### src/rtl/instruction_fetch.sv
// Fetch stage: PC, instruction register, halt/fault control.
// Optional valid-fetch counter built when FETCH_COUNT_EN is defined.
module instruction_fetch #(
   parameter int unsigned MEM_DEPTH   = 31,
   parameter logic [31:0] RESET_PC    = 32'd0,
   parameter logic [4:0]  HALT_OPCODE = 5'b00110,
   parameter logic [31:0] NOP_WORD    = 32'h20000000
) (
   input  logic        clock,
   input  logic        reset,
   output logic [31:0] instruction_address,
   input  logic [31:0] instruction_data_input,
   input  logic        stall,
   input  logic        branch_taken,
   input  logic [31:0] branch_target,
   input  logic        resume,
   output logic [31:0] fetched_instruction,
   output logic [31:0] fetched_pc,
   output logic        fetch_valid,
   output logic        halted,
   output logic        address_fault,
   output logic [31:0] fetch_count
);

   localparam logic [1:0] S_RUN   = 2'd0;
   localparam logic [1:0] S_HALT  = 2'd1;
   localparam logic [1:0] S_FAULT = 2'd2;

   logic [1:0]  state_q, state_d;
   logic [31:0] pc_q, pc_d;
   logic [31:0] ir_q, ir_d;
   logic [31:0] fpc_q, fpc_d;
   logic        valid_q, valid_d;
   logic        halted_q, halted_d;
   logic        fault_q, fault_d;
   logic        pc_oor;
   logic        fetch_ld;
   logic        is_halt;

   assign pc_oor  = (pc_q >= MEM_DEPTH);
   assign is_halt = (instruction_data_input[31:27] == HALT_OPCODE);

   // A real capture happens only in RUN with no flush, no fault, no stall.
   assign fetch_ld = (state_q == S_RUN) && !branch_taken
                     && !pc_oor && !stall;

   // Next-state logic; branch flush beats fault check beats stall.
   always_comb begin
      state_d  = state_q;
      pc_d     = pc_q;
      ir_d     = ir_q;
      fpc_d    = fpc_q;
      valid_d  = valid_q;
      halted_d = halted_q;
      fault_d  = fault_q;
      case (state_q)
         S_RUN: begin
            if (branch_taken) begin
               pc_d    = branch_target;
               ir_d    = NOP_WORD;
               valid_d = 1'b0;
            end else if (pc_oor) begin
               state_d  = S_FAULT;
               fault_d  = 1'b1;
               halted_d = 1'b1;
               valid_d  = 1'b0;
            end else if (fetch_ld) begin
               ir_d    = instruction_data_input;
               fpc_d   = pc_q;
               valid_d = 1'b1;
               if (is_halt) begin
                  state_d  = S_HALT;
                  halted_d = 1'b1;
               end else begin
                  pc_d = pc_q + 32'd1;
               end
            end
         end
         S_HALT: begin
            valid_d = 1'b0;
            if (resume) begin
               pc_d     = pc_q + 32'd1;
               halted_d = 1'b0;
               state_d  = S_RUN;
            end
         end
         S_FAULT: begin
            valid_d  = 1'b0;
            halted_d = 1'b1;
            fault_d  = 1'b1;
         end
         default: begin
            state_d = S_FAULT;
            valid_d = 1'b0;
         end
      endcase
   end

   // State registers with synchronous reset.
   always_ff @(posedge clock) begin
      if (reset) begin
         state_q  <= S_RUN;
         pc_q     <= RESET_PC;
         ir_q     <= NOP_WORD;
         fpc_q    <= 32'd0;
         valid_q  <= 1'b0;
         halted_q <= 1'b0;
         fault_q  <= 1'b0;
      end else begin
         state_q  <= state_d;
         pc_q     <= pc_d;
         ir_q     <= ir_d;
         fpc_q    <= fpc_d;
         valid_q  <= valid_d;
         halted_q <= halted_d;
         fault_q  <= fault_d;
      end
   end

`ifdef FETCH_COUNT_EN
   logic [31:0] cnt_q;

   // Count every edge that loads a valid instruction.
   always_ff @(posedge clock) begin
      if (reset)
         cnt_q <= 32'd0;
      else if (fetch_ld)
         cnt_q <= cnt_q + 32'd1;
   end

   assign fetch_count = cnt_q;
`else
   assign fetch_count = 32'd0;
`endif

   assign instruction_address = pc_q;
   assign fetched_instruction = ir_q;
   assign fetched_pc          = fpc_q;
   assign fetch_valid         = valid_q;
   assign halted              = halted_q;
   assign address_fault       = fault_q;

endmodule

### config.mk
export PLATFORM = asap7
export DESIGN_NAME = instruction_fetch
export DESIGN_NICKNAME = d
export VERILOG_FILES = /design/src/rtl/instruction_fetch.sv
export SDC_FILE = /design/constraint.sdc
export NUM_CORES = 1
export LEC_CHECK = 0
export ABC_CLOCK_PERIOD_IN_PS = 732
export BUFFER_PORTS_ARGS = -buffer_cell BUFx2_ASAP7_75t_R
export CAP_MARGIN = 20
export CORE_UTILIZATION = 45
export CORNER = BC
export CTS_BUF_LIST = BUFx16f_ASAP7_75t_R
export CTS_CLUSTER_SIZE = 12
export DETAILED_ROUTE_END_ITERATION = 10
export PLACE_DENSITY = 0.79
export SYNTH_ARGS = -nofsm -noshare
export SYNTH_HDL_FRONTEND = slang
export SYNTH_SLANG_ARGS = --single-unit
### constraint.sdc
# times in ps, capacitances in fF
create_clock -name clock -period 732 [get_ports clock]
set_clock_uncertainty 10 [all_clocks]
set_input_delay 146.4 -clock clock [delete_from_list [all_inputs] [get_ports clock]]
set_output_delay 146.4 -clock clock [all_outputs]
set_load 2 [all_outputs]
==> results of run 1 <==
worst max-delay path by stage:
| stage | from | to | slack, ps | cells past startpoint |
|---|---|---|---|---|
| after floorplan | branch_taken | instruction_address[17] | 399 | 8 |
| after global placement | reset | instruction_address[13] | 330 | 3 |
| after detailed placement | reset | instruction_address[7] | 326 | 3 |
| after CTS | stall | instruction_address[25] | 368 | 6 |
| after global routing | reset | instruction_address[10] | 343 | 3 |
| final | reset | instruction_address[10] | 341 | 3 |
power groups by stage:
stage,logic [W],clock network [W],registers (W)
final,0.0000711,0.000200,0.000227
after global routing,0.0000744,0.000208,0.000227
after CTS,0.0000707,0.000203,0.000227
after detailed placement,0.0000704,0,0.000233
after global placement,0.0000694,0,0.000232
after floorplan,0.0000577,0,0.000230
state kept, by name, indices dropped and copies added (netlist names):
signal and flops:
address_fault 1, fetch_valid 1, fetched_instruction 32, fetched_pc 32
halted 1, instruction_address 32, state_q 2
placed cells by master (no fill, tap or decap), drive strengths merged, types with 4 or more instances in the layout:
cell | netlist | routed
OR5 | 6 | 6
OR3 | 20 | 20
OA211 | 18 | 18
NOR2 | 15 | 15
OR4 | 8 | 8
AOI221 | 6 | 6
TIELO | 1 | 32
AND3 | 35 | 35
OA21 | 15 | 15
OAI21 | 10 | 10
DFFHQN | 101 | 101
NAND2 | 14 | 14
AND2 | 10 | 10
AO21 | 44 | 44
OR2 | 10 | 10
AND4 | 9 | 9
AOI211 | 7 | 7
AO22 | 4 | 4
AO32 | 41 | 41
BUF | 75 | 177
AOI21 | 6 | 6
INV | 111 | 117
per-layer routing:
layer / share of wire / up-vias
M4: 0.14 / 89
M5: 0.050 / 2
M7: 0 / -
M6: 0 / 0
M1: - / 2193
M2: 0.37 / 2889
M3: 0.44 / 465
stage by stage:
| step | util | hold slack [ps] |
|---|---|---|
| 6_report | 0.547 | 26.4 |
| 4_1_cts | 0.547 | 26.2 |
| 3_5_place_dp | 0.524 | 25.9 |
| 2_1_floorplan | - | 24.3 |
| 3_3_place_gp | 0.523 | 25.1 |
| 5_1_grt | 0.547 | 28.6 |
logic make-up after synthesis:
kind of cell / synth area share
buf+inv: 0.149
simple gates: 0.175
compound gates: 0.255
flops: 0.418
xor+xnor: 0.00228
other cells: 0.000621
worst max-delay path, stage by stage:
cell and delay, ps:
BUFx2 53, INVx2 84, OA211x2 78
final cells by class:
| type | instances | area (um2) | area share |
|---|---|---|---|
| Tap cell | 92 | 2.68 | 0.0316 |
| Timing Repair Buffer | 168 | 12.3 | 0.145 |
| Clock inverter | 7 | 0.714 | 0.00843 |
| Inverter | 111 | 4.87 | 0.0574 |
| Clock buffer | 9 | 2.89 | 0.0341 |
| Multi-Input combinational cell | 290 | 30.4 | 0.359 |
| Sequential cell | 101 | 29.5 | 0.347 |
| Tie cell | 32 | 1.40 | 0.0165 |
==> results.cfg, run 1 <==
[sta]
fmax_ghz = 2.56
slew_headroom = 0.236
hold_viol = 0
fin_ws_ps = 341
rsz0062_at_grt = no
tns_ps = 0
setup_viol = 0
worst_pin_slew_ps = 245
fin_crit_sh = 0.534
maxSlewViolCount = 0
period_needed_ps = 391

[grt]
grt_start_max_net_pins = 85
grt.total_usage = 0.0915
groute.layer.m2.usage = 0.215
grt_use_m4 = 0.0413
grt.m3_usage = 0.161
grt_pass1_vias = 5216
top_usage_layer = M2
grt_first_pass_wirelength_mm = 2.52
gr-total-overflow = 0

[synth]
syn_inst = 578
syn_area_um2 = 70.5
ys_types = 33
yosysWarnings = 1
syn_area_per_cell_um2 = 0.122
post-synth-top-count-cell = INVx1
async_flop_share = 0
yosys.area.top_type = DFFHQNx1
ys_seq_elements = 101
yosysTopAreaCellShare = 0.418
ys.flop_type = DFFHQNx1
synth_area_leaders = DFFHQNx1 42%, BUFx2 7.2%, INVx1 6.9%
yosys-top-cells-count = 111 x INVx1, 101 x DFFHQNx1, 70 x BUFx2
ys_seq_area_frac = 0.418

[clock_tree]
clock-root-buffer = BUFx16f
cts-htree-levels = 3
cts_resized = 0
ctsLongestPathBuffers = 2
worstSkewPairLatency_ps = 40
cts_sinks = 101
cts_buffers = 9
postCtsHoldBufs = 0
cts_tree = built
cts.clk_slew.worst_paths_ps = 10
cts_setup_buffers = 0

[floorplanning]
die_w_um = 14.5
start_util = 0.455
core_um2 = 155
rows = 46
die_area_um2 = 211
chipHeight_um = 14.5
ios = 200

[final_layout]
diodes = 0
finalNetCount = 782
drive_gt1_frac = 0.340
final_cell_count_no_fill = 810
nFillCells = 816
design_area_um2 = 84.8
area_growth_pct = 20.3

[hold_path]
hp-start = fetched_instruction[29]
min_path_type = flip-flop to flip-flop
worstHoldPathCells = 1
whs_endpoint = fetched_instruction[29]

[route]
dr_wl_m4_um = 228
ant_nets = 0
first_pass_iters = 4
drt_iter0_markers = 173
vias_per_cell = 6.96
wire_per_inst_um = 2.01
vias = 5638
routed_wl_mm = 1.63
wl_m3_um = 709
wl_m2_um = 608
drc = 0

[place]
gp_congestion = 0.571
placed_cells = 794
place_ws_ps = 326
dpl_cell_area_um2 = 81.2
hpwl_mm = 1.19
portBuffers = 167

[worst_setup_path]
r2r_end = instruction_address[25]
worstPathRequired_ps = 754
crit_fanout = 84
r2r-start = instruction_address[1]
r2r_cells = 6
end_kind = flip-flop
crit_type = input port to flip-flop
r2r_setup_slack_ps = 384
arrival_ps = 413
startpoint_type = input port

[pwr]
vdd_drop_max_mv = 1.65
p_sw_w = 0.000131
powerDensity_mw_per_mm2 = 5880
leakage_nw = 50.6
p_total_w = 0.000498
intPower_w = 0.000367
power_frac_seq = 0.456
p_sw_frac = 0.263
clkPwrFrac = 0.402
p_comb_frac = 0.143

[run_status]
outcome = completed

[run]
maxCapViolations = 0
Power figures use the tool's default switching activity.
==> run 2, diff against run 1 <==
ABC_AREA = 1   (was default)
ABC_CLOCK_PERIOD_IN_PS = 320   (was 732)
clock period = 320 ps   (was 732 ps; I/O delays follow)
==> run 2 against run 1 <==
Against the previous run: global-route usage down 0.18 points; non-clock buffer count increased by 11; largest cell class unchanged; combinational power rose to 4.6 times the previous value; critical endpoint is now fetched_instruction[28]; via count increased by 20%; die area grew 28%; total power grew to 2.9 times the previous value; critical path type is now flip-flop to flip-flop; core utilization fell by 1.7 points; register-to-register slack lost 330 ps.
==> results.cfg, run 2 <==
[synth]
ys.flop_type = DFFHQNx1
yosys.area.top_type = DFFHQNx1
synth_xor_area_frac = 0.0258
async_flop_share = 0
ys_seq_elements = 101
yosysTopAreaCellShare = 0.316
syn_inst = 795
syn_area_um2 = 93.3
ys_types = 35
post-synth-top-count-cell = INVx1
synth-compound-area-share = 0.197
ys_seq_area_frac = 0.316
yosys-top-cells-count = 109 x INVx1, 101 x DFFHQNx1, 86 x NAND2x1
synth-simple-area-share = 0.327
syn_area_per_cell_um2 = 0.117
synthAdderAreaFrac = 0
synth_area_leaders = DFFHQNx1 32%, NAND2x1 8.1%, OAI21x1 7.0%
synth_comb_area_leader = simple AND/OR/NAND/NOR gates
yosysWarnings = 1

[clock_tree]
cts_setup_buffers = 0
ctsLongestPathBuffers = 2
cts-htree-levels = 3
cts_tree = built
cts_buffers = 9
clock-root-buffer = BUFx16f
worstSkewPairLatency_ps = 41
cts_sinks = 101
cts.clk_slew.worst_paths_ps = 11
cts_resized = 0
postCtsHoldBufs = 0

[pwr]
vdd_drop_max_mv = 6.11
powerDensity_mw_per_mm2 = 13100
leakage_nw = 68.4

[grt]
grt_first_pass_wirelength_mm = 3.12
grt_pass1_vias = 6377
grt_start_max_net_pins = 59
grt.total_usage = 0.0898
gr-total-overflow = 0

[hold_path]
min_path_type = flip-flop to flip-flop

[sta]
fmax_ghz = 3.82
hold_viol = 0
maxSlewViolCount = 0
period_needed_ps = 262
fin_crit_sh = 0.819
rsz0062_at_grt = no
worst_pin_slew_ps = 135
finalHoldWorstSlack_ps = 31.8
tns_ps = 0
setup_viol = 0
slew_headroom = 0.579

[final_layout]
final_cell_count_no_fill = 1045
design_area_um2 = 109
area_growth_pct = 16.8
finalNetCount = 1003
final_util = 0.530
layout_commonest_cell = BUFx2
drive_gt1_frac = 0.338
diodes = 0
final_cell_mix = 167 x BUFx2, 109 x INVx1, 101 x DFFHQNx1, 86 x NAND2x1, 68 x AND3x1

[worst_setup_path]
crit_type = flip-flop to flip-flop
arrival_ps = 286
crit_fanout = 19
cp_slowest_cell = DFFHQNx1
path_cells = NAND2x2 -> NOR2x2 -> NAND2x2 -> NOR2x2 -> NAND3x2 -> NOR3x2 -> NAND2x2 -> BUFx3 -> NOR2x1 -> OA21x2
slowest_delay_ps = 59
end_kind = flip-flop
crit_top_cell = NAND2x2
startpoint_type = flip-flop
worstPathRequired_ps = 344

[route]
first_pass_iters = 4
vias_per_cell = 6.50
wire_per_inst_um = 1.90
ant_nets = 0
routed_wl_mm = 1.99
drc = 0
vias = 6790
drt_iter0_markers = 99

[place]
placed_cells = 1029
portBuffers = 167
gp_congestion = 0.554
hpwl_mm = 1.49
dpl_cell_area_um2 = 104

[run_status]
outcome = completed

[floorplanning]
ios = 200
start_util = 0.454
chipHeight_um = 16.4
core_um2 = 206
die_w_um = 16.4
die_area_um2 = 269
rows = 53

[run]
maxCapViolations = 0
==> run 2: cell count changes after synthesis, sizes merged, moves of 21 or more <==
cell	change
NOR2	+59
OAI21	+46
AND3	+34
AO32	-41
NAND2	+84
AOI21	+37
AND2	+21
==> run 2: layout make-up <==
cell class	instances	area, um2
inverters	120	5.45
flip-flops and latches	101	29.5
fillers	1111	96.6
tie cells	32	1.40
multi-input cells	491	51.3
clock inverters	5	1.28
repair buffers	179	13.5
clock buffers	11	3.53
well taps	106	3.09
==> run 2: routing by layer <==
metal / vias to the layer above / wire length, um / GRT usage / part of all wire
M7: - / 0 / 0 / 0
M6: 0 / 0 / 0 / 0
M5: 0 / 81 / 0.0242 / 0.041
M4: 95 / 237 / 0.0315 / 0.12
M3: 424 / 889 / 0.170 / 0.45
M2: 3557 / 777 / 0.215 / 0.39
M1: 2714 / - / - / -
==> run 2: stage by stage <==
stage / power [W] / setup WS, ps
floorplan: 0.000845 / 87.8
global placement: 0.000878 / 53.5
detailed placement: 0.000880 / 51.4
CTS: 0.00143 / 59.6
global route: 0.00146 / 51.7
finish: 0.00143 / 57.9
==> run 2: path summary, 6_finish.rpt <==
| check | start | slack, ps | endpoint | cells after the start |
|---|---|---|---|---|
| max | instruction_address[25] | 58 | fetched_instruction[28] | 10 |
| min | fetched_pc[9] | 32 | fetched_pc[9] | 2 |
| max reg2reg | instruction_address[25] | 58 | fetched_instruction[28] | 10 |
| min reg2reg | fetched_pc[9] | 32 | fetched_pc[9] | 2 |
==> run 2: worst max-delay path, delay by kind of cell, from the launching register on <==
family | cells | cell delay, ps
simple gates | 8 | 129
flops | 1 | 59
buf+inv | 1 | 33
compound gates | 1 | 18
==> run 2: report_power, final <==
| group | internal (W) | switching (W) |
|---|---|---|
| clock network | 0.000331 | 0.000232 |
| registers | 0.000506 | 0.0000293 |
| logic | 0.000126 | 0.000204 |
| total | 0.000963 | 0.000465 |
==> run 2: cell families after synthesis <==
family	after synthesis
AO/OA/AOI/OAI	168
XOR/XNOR	15
buffers and inverters	202
flip-flops	101
other	1
AND/OR/NAND/NOR	308
==> run 3, diff against run 2 <==
ABC_CLOCK_PERIOD_IN_PS = 220   (was 320)
clock period = 220 ps   (was 320 ps; I/O delays follow)
==> run 3 against run 2 <==
Against the previous run: the flow now finishes with violations (setup timing); register-to-register slack worse by 75 ps; sequential share of layout area fell by 3.3 points; largest cell class unchanged; global-route usage is 0.84 points higher; largest power group is now sequential cells.
==> results.cfg, run 3 (synthesized netlist as in run 2, its figures left out) <==
[clock_tree]
cts.clk_slew.worst_paths_ps = 11
ctsLongestPathBuffers = 2
cts_buffers = 9
cts-htree-levels = 3
clock-root-buffer = BUFx16f
cts_tree = built
worstSkewPairLatency_ps = 39
cts_sinks = 101

[worst_setup_path]
crit_family = simple AND/OR/NAND/NOR gates
crit_type = flip-flop to flip-flop
path_buf_inv = 2
end_kind = flip-flop
arrival_ps = 261
path_cells = NAND2x2 -> NOR2x2 -> NAND2x2 -> NOR2x2 -> NAND2x1 -> NOR3x1 -> NAND3x1 -> AOI21x1 -> BUFx6f -> BUFx12f -> NAND2x1 -> AOI21x1
slowest_delay_ps = 49
r2r_setup_slack_ps = -17
worstPathRequired_ps = 244
cp_slowest_cell = DFFHQNx2
startpoint_type = flip-flop
crit_fanout = 7

[floorplanning]
core_um2 = 206
die_w_um = 16.4
die_area_um2 = 269
chipHeight_um = 16.4
rows = 53
start_util = 0.454
ios = 200

[sta]
rsz0062_at_grt = yes
finalHoldWorstSlack_ps = 20.4
tns_ps = -761
fin_ws_ps = -17.3
fmax_ghz = 4.21
maxSlewViolCount = 0
slew_headroom = 0.748
period_needed_ps = 237
fin_crit_sh = 1.08
worst_pin_slew_ps = 80.8
hold_viol = 0
setup_viol = 63

[route]
wl_m3_mm = 1.05
first_pass_iters = 3
vias_per_cell = 6.37
dr_wl_m4_um = 301
vias = 7437
drt_iter0_markers = 88
routed_wl_mm = 2.26
wl_m2_um = 819
wire_per_inst_um = 1.94
ant_nets = 0
drc = 0

[grt]
top_usage_layer = M2
grt_use_m4 = 0.0353
grt_pass1_vias = 6963
grt.total_usage = 0.0982
grt_start_max_net_pins = 47
groute.layer.m2.usage = 0.229
gr-total-overflow = 0
grt.m3_usage = 0.187
grt_first_pass_wirelength_mm = 3.38

[pwr]
power_frac_seq = 0.346
vdd_drop_max_mv = 7.96
leakage_nw = 88.2
powerDensity_mw_per_mm2 = 17700
p_sw_w = 0.000722
clkPwrFrac = 0.340
p_sw_frac = 0.327
p_comb_frac = 0.314
intPower_w = 0.00149

[place]
place_ws_ps = -9.36
portBuffers = 167
dpl_cell_area_um2 = 114
hpwl_mm = 1.66
gp_congestion = 0.555

[final_layout]
design_area_um2 = 125
multi_input_area_um2 = 53.8
nFillCells = 1030
drive_gt1_frac = 0.461
final_cell_mix = 167 x BUFx2, 108 x INVx1, 108 x BUFx3, 90 x DFFHQNx1, 68 x AND3x1
area_growth_pct = 33.5
final_util = 0.606
layout_commonest_cell = BUFx2
regArea_um2 = 29.6
finalNetCount = 1126
diodes = 0

[run_status]
outcome = finished, violations left
violations = setup timing

[hold_path]
min_path_type = input port to flip-flop

[run]
maxCapViolations = 0
## run 3: cell count changes in the layout (fill, tap and decap cells not counted), sizes merged
cell,previous run,this run
INV,122,123
BUF,190,312
## run 3: stage by stage
stage	instances	power, W
after floorplan	826	0.00125
after global placement	1122	0.00137
after detailed placement	1122	0.00138
after CTS	1158	0.00216
after global routing	1168	0.00226
final	1168	0.00221
## run 3: tightest hold or removal path, delay by kind of cell
kind                   cells  cell delay, ps
AND/OR/NAND/NOR            1              11
AO/OA/AOI/OAI              1              16
buffers and inverters      1              10
## run 3: path summary, 6_finish.rpt
path,from,to,cells after the start
worst max register to register,instruction_address[29],instruction_address[21],12
worst min register to register,fetched_pc[14],fetched_pc[14],2
worst min-delay path,instruction_data_input[21],fetched_instruction[21],3
worst max-delay path,instruction_address[29],instruction_address[21],12
## run 3: area by class of cell
cell class | count | share of cell area
tap | 106 | 0.0248
multi-input combinational | 491 | 0.431
clock buffer | 10 | 0.0257
inverter | 120 | 0.0439
clock inverter | 6 | 0.0101
tie | 32 | 0.0112
sequential | 101 | 0.238
timing repair buffer | 302 | 0.215
## run 3: what timing repair did
item / CTS / global route
pin swaps: 14 / 22
gates resized for setup: 27 / 33
hold buffers: 0 / 0
setup buffers: 15 / 10
endpoints found under the setup margin: 71 / 82
cloned: 5 / 0
## run 3: power by group through the flow
| stage | clock network [W] | logic (W) | registers (W) |
|---|---|---|---|
| 6_report | 0.000752 | 0.000694 | 0.000764 |
| 5_1_grt | 0.000774 | 0.000719 | 0.000765 |
| 4_1_cts | 0.000753 | 0.000646 | 0.000763 |
| 3_5_place_dp | 0 | 0.000592 | 0.000783 |
| 3_3_place_gp | 0 | 0.000589 | 0.000783 |
| 2_1_floorplan | 0 | 0.000461 | 0.000786 |
## run 3: metal layers
layer	up-vias	share of wire
M7	-	0
M6	0	0
M5	0	0.040
M4	99	0.13
M3	503	0.47
M2	3876	0.36
M1	2959	-
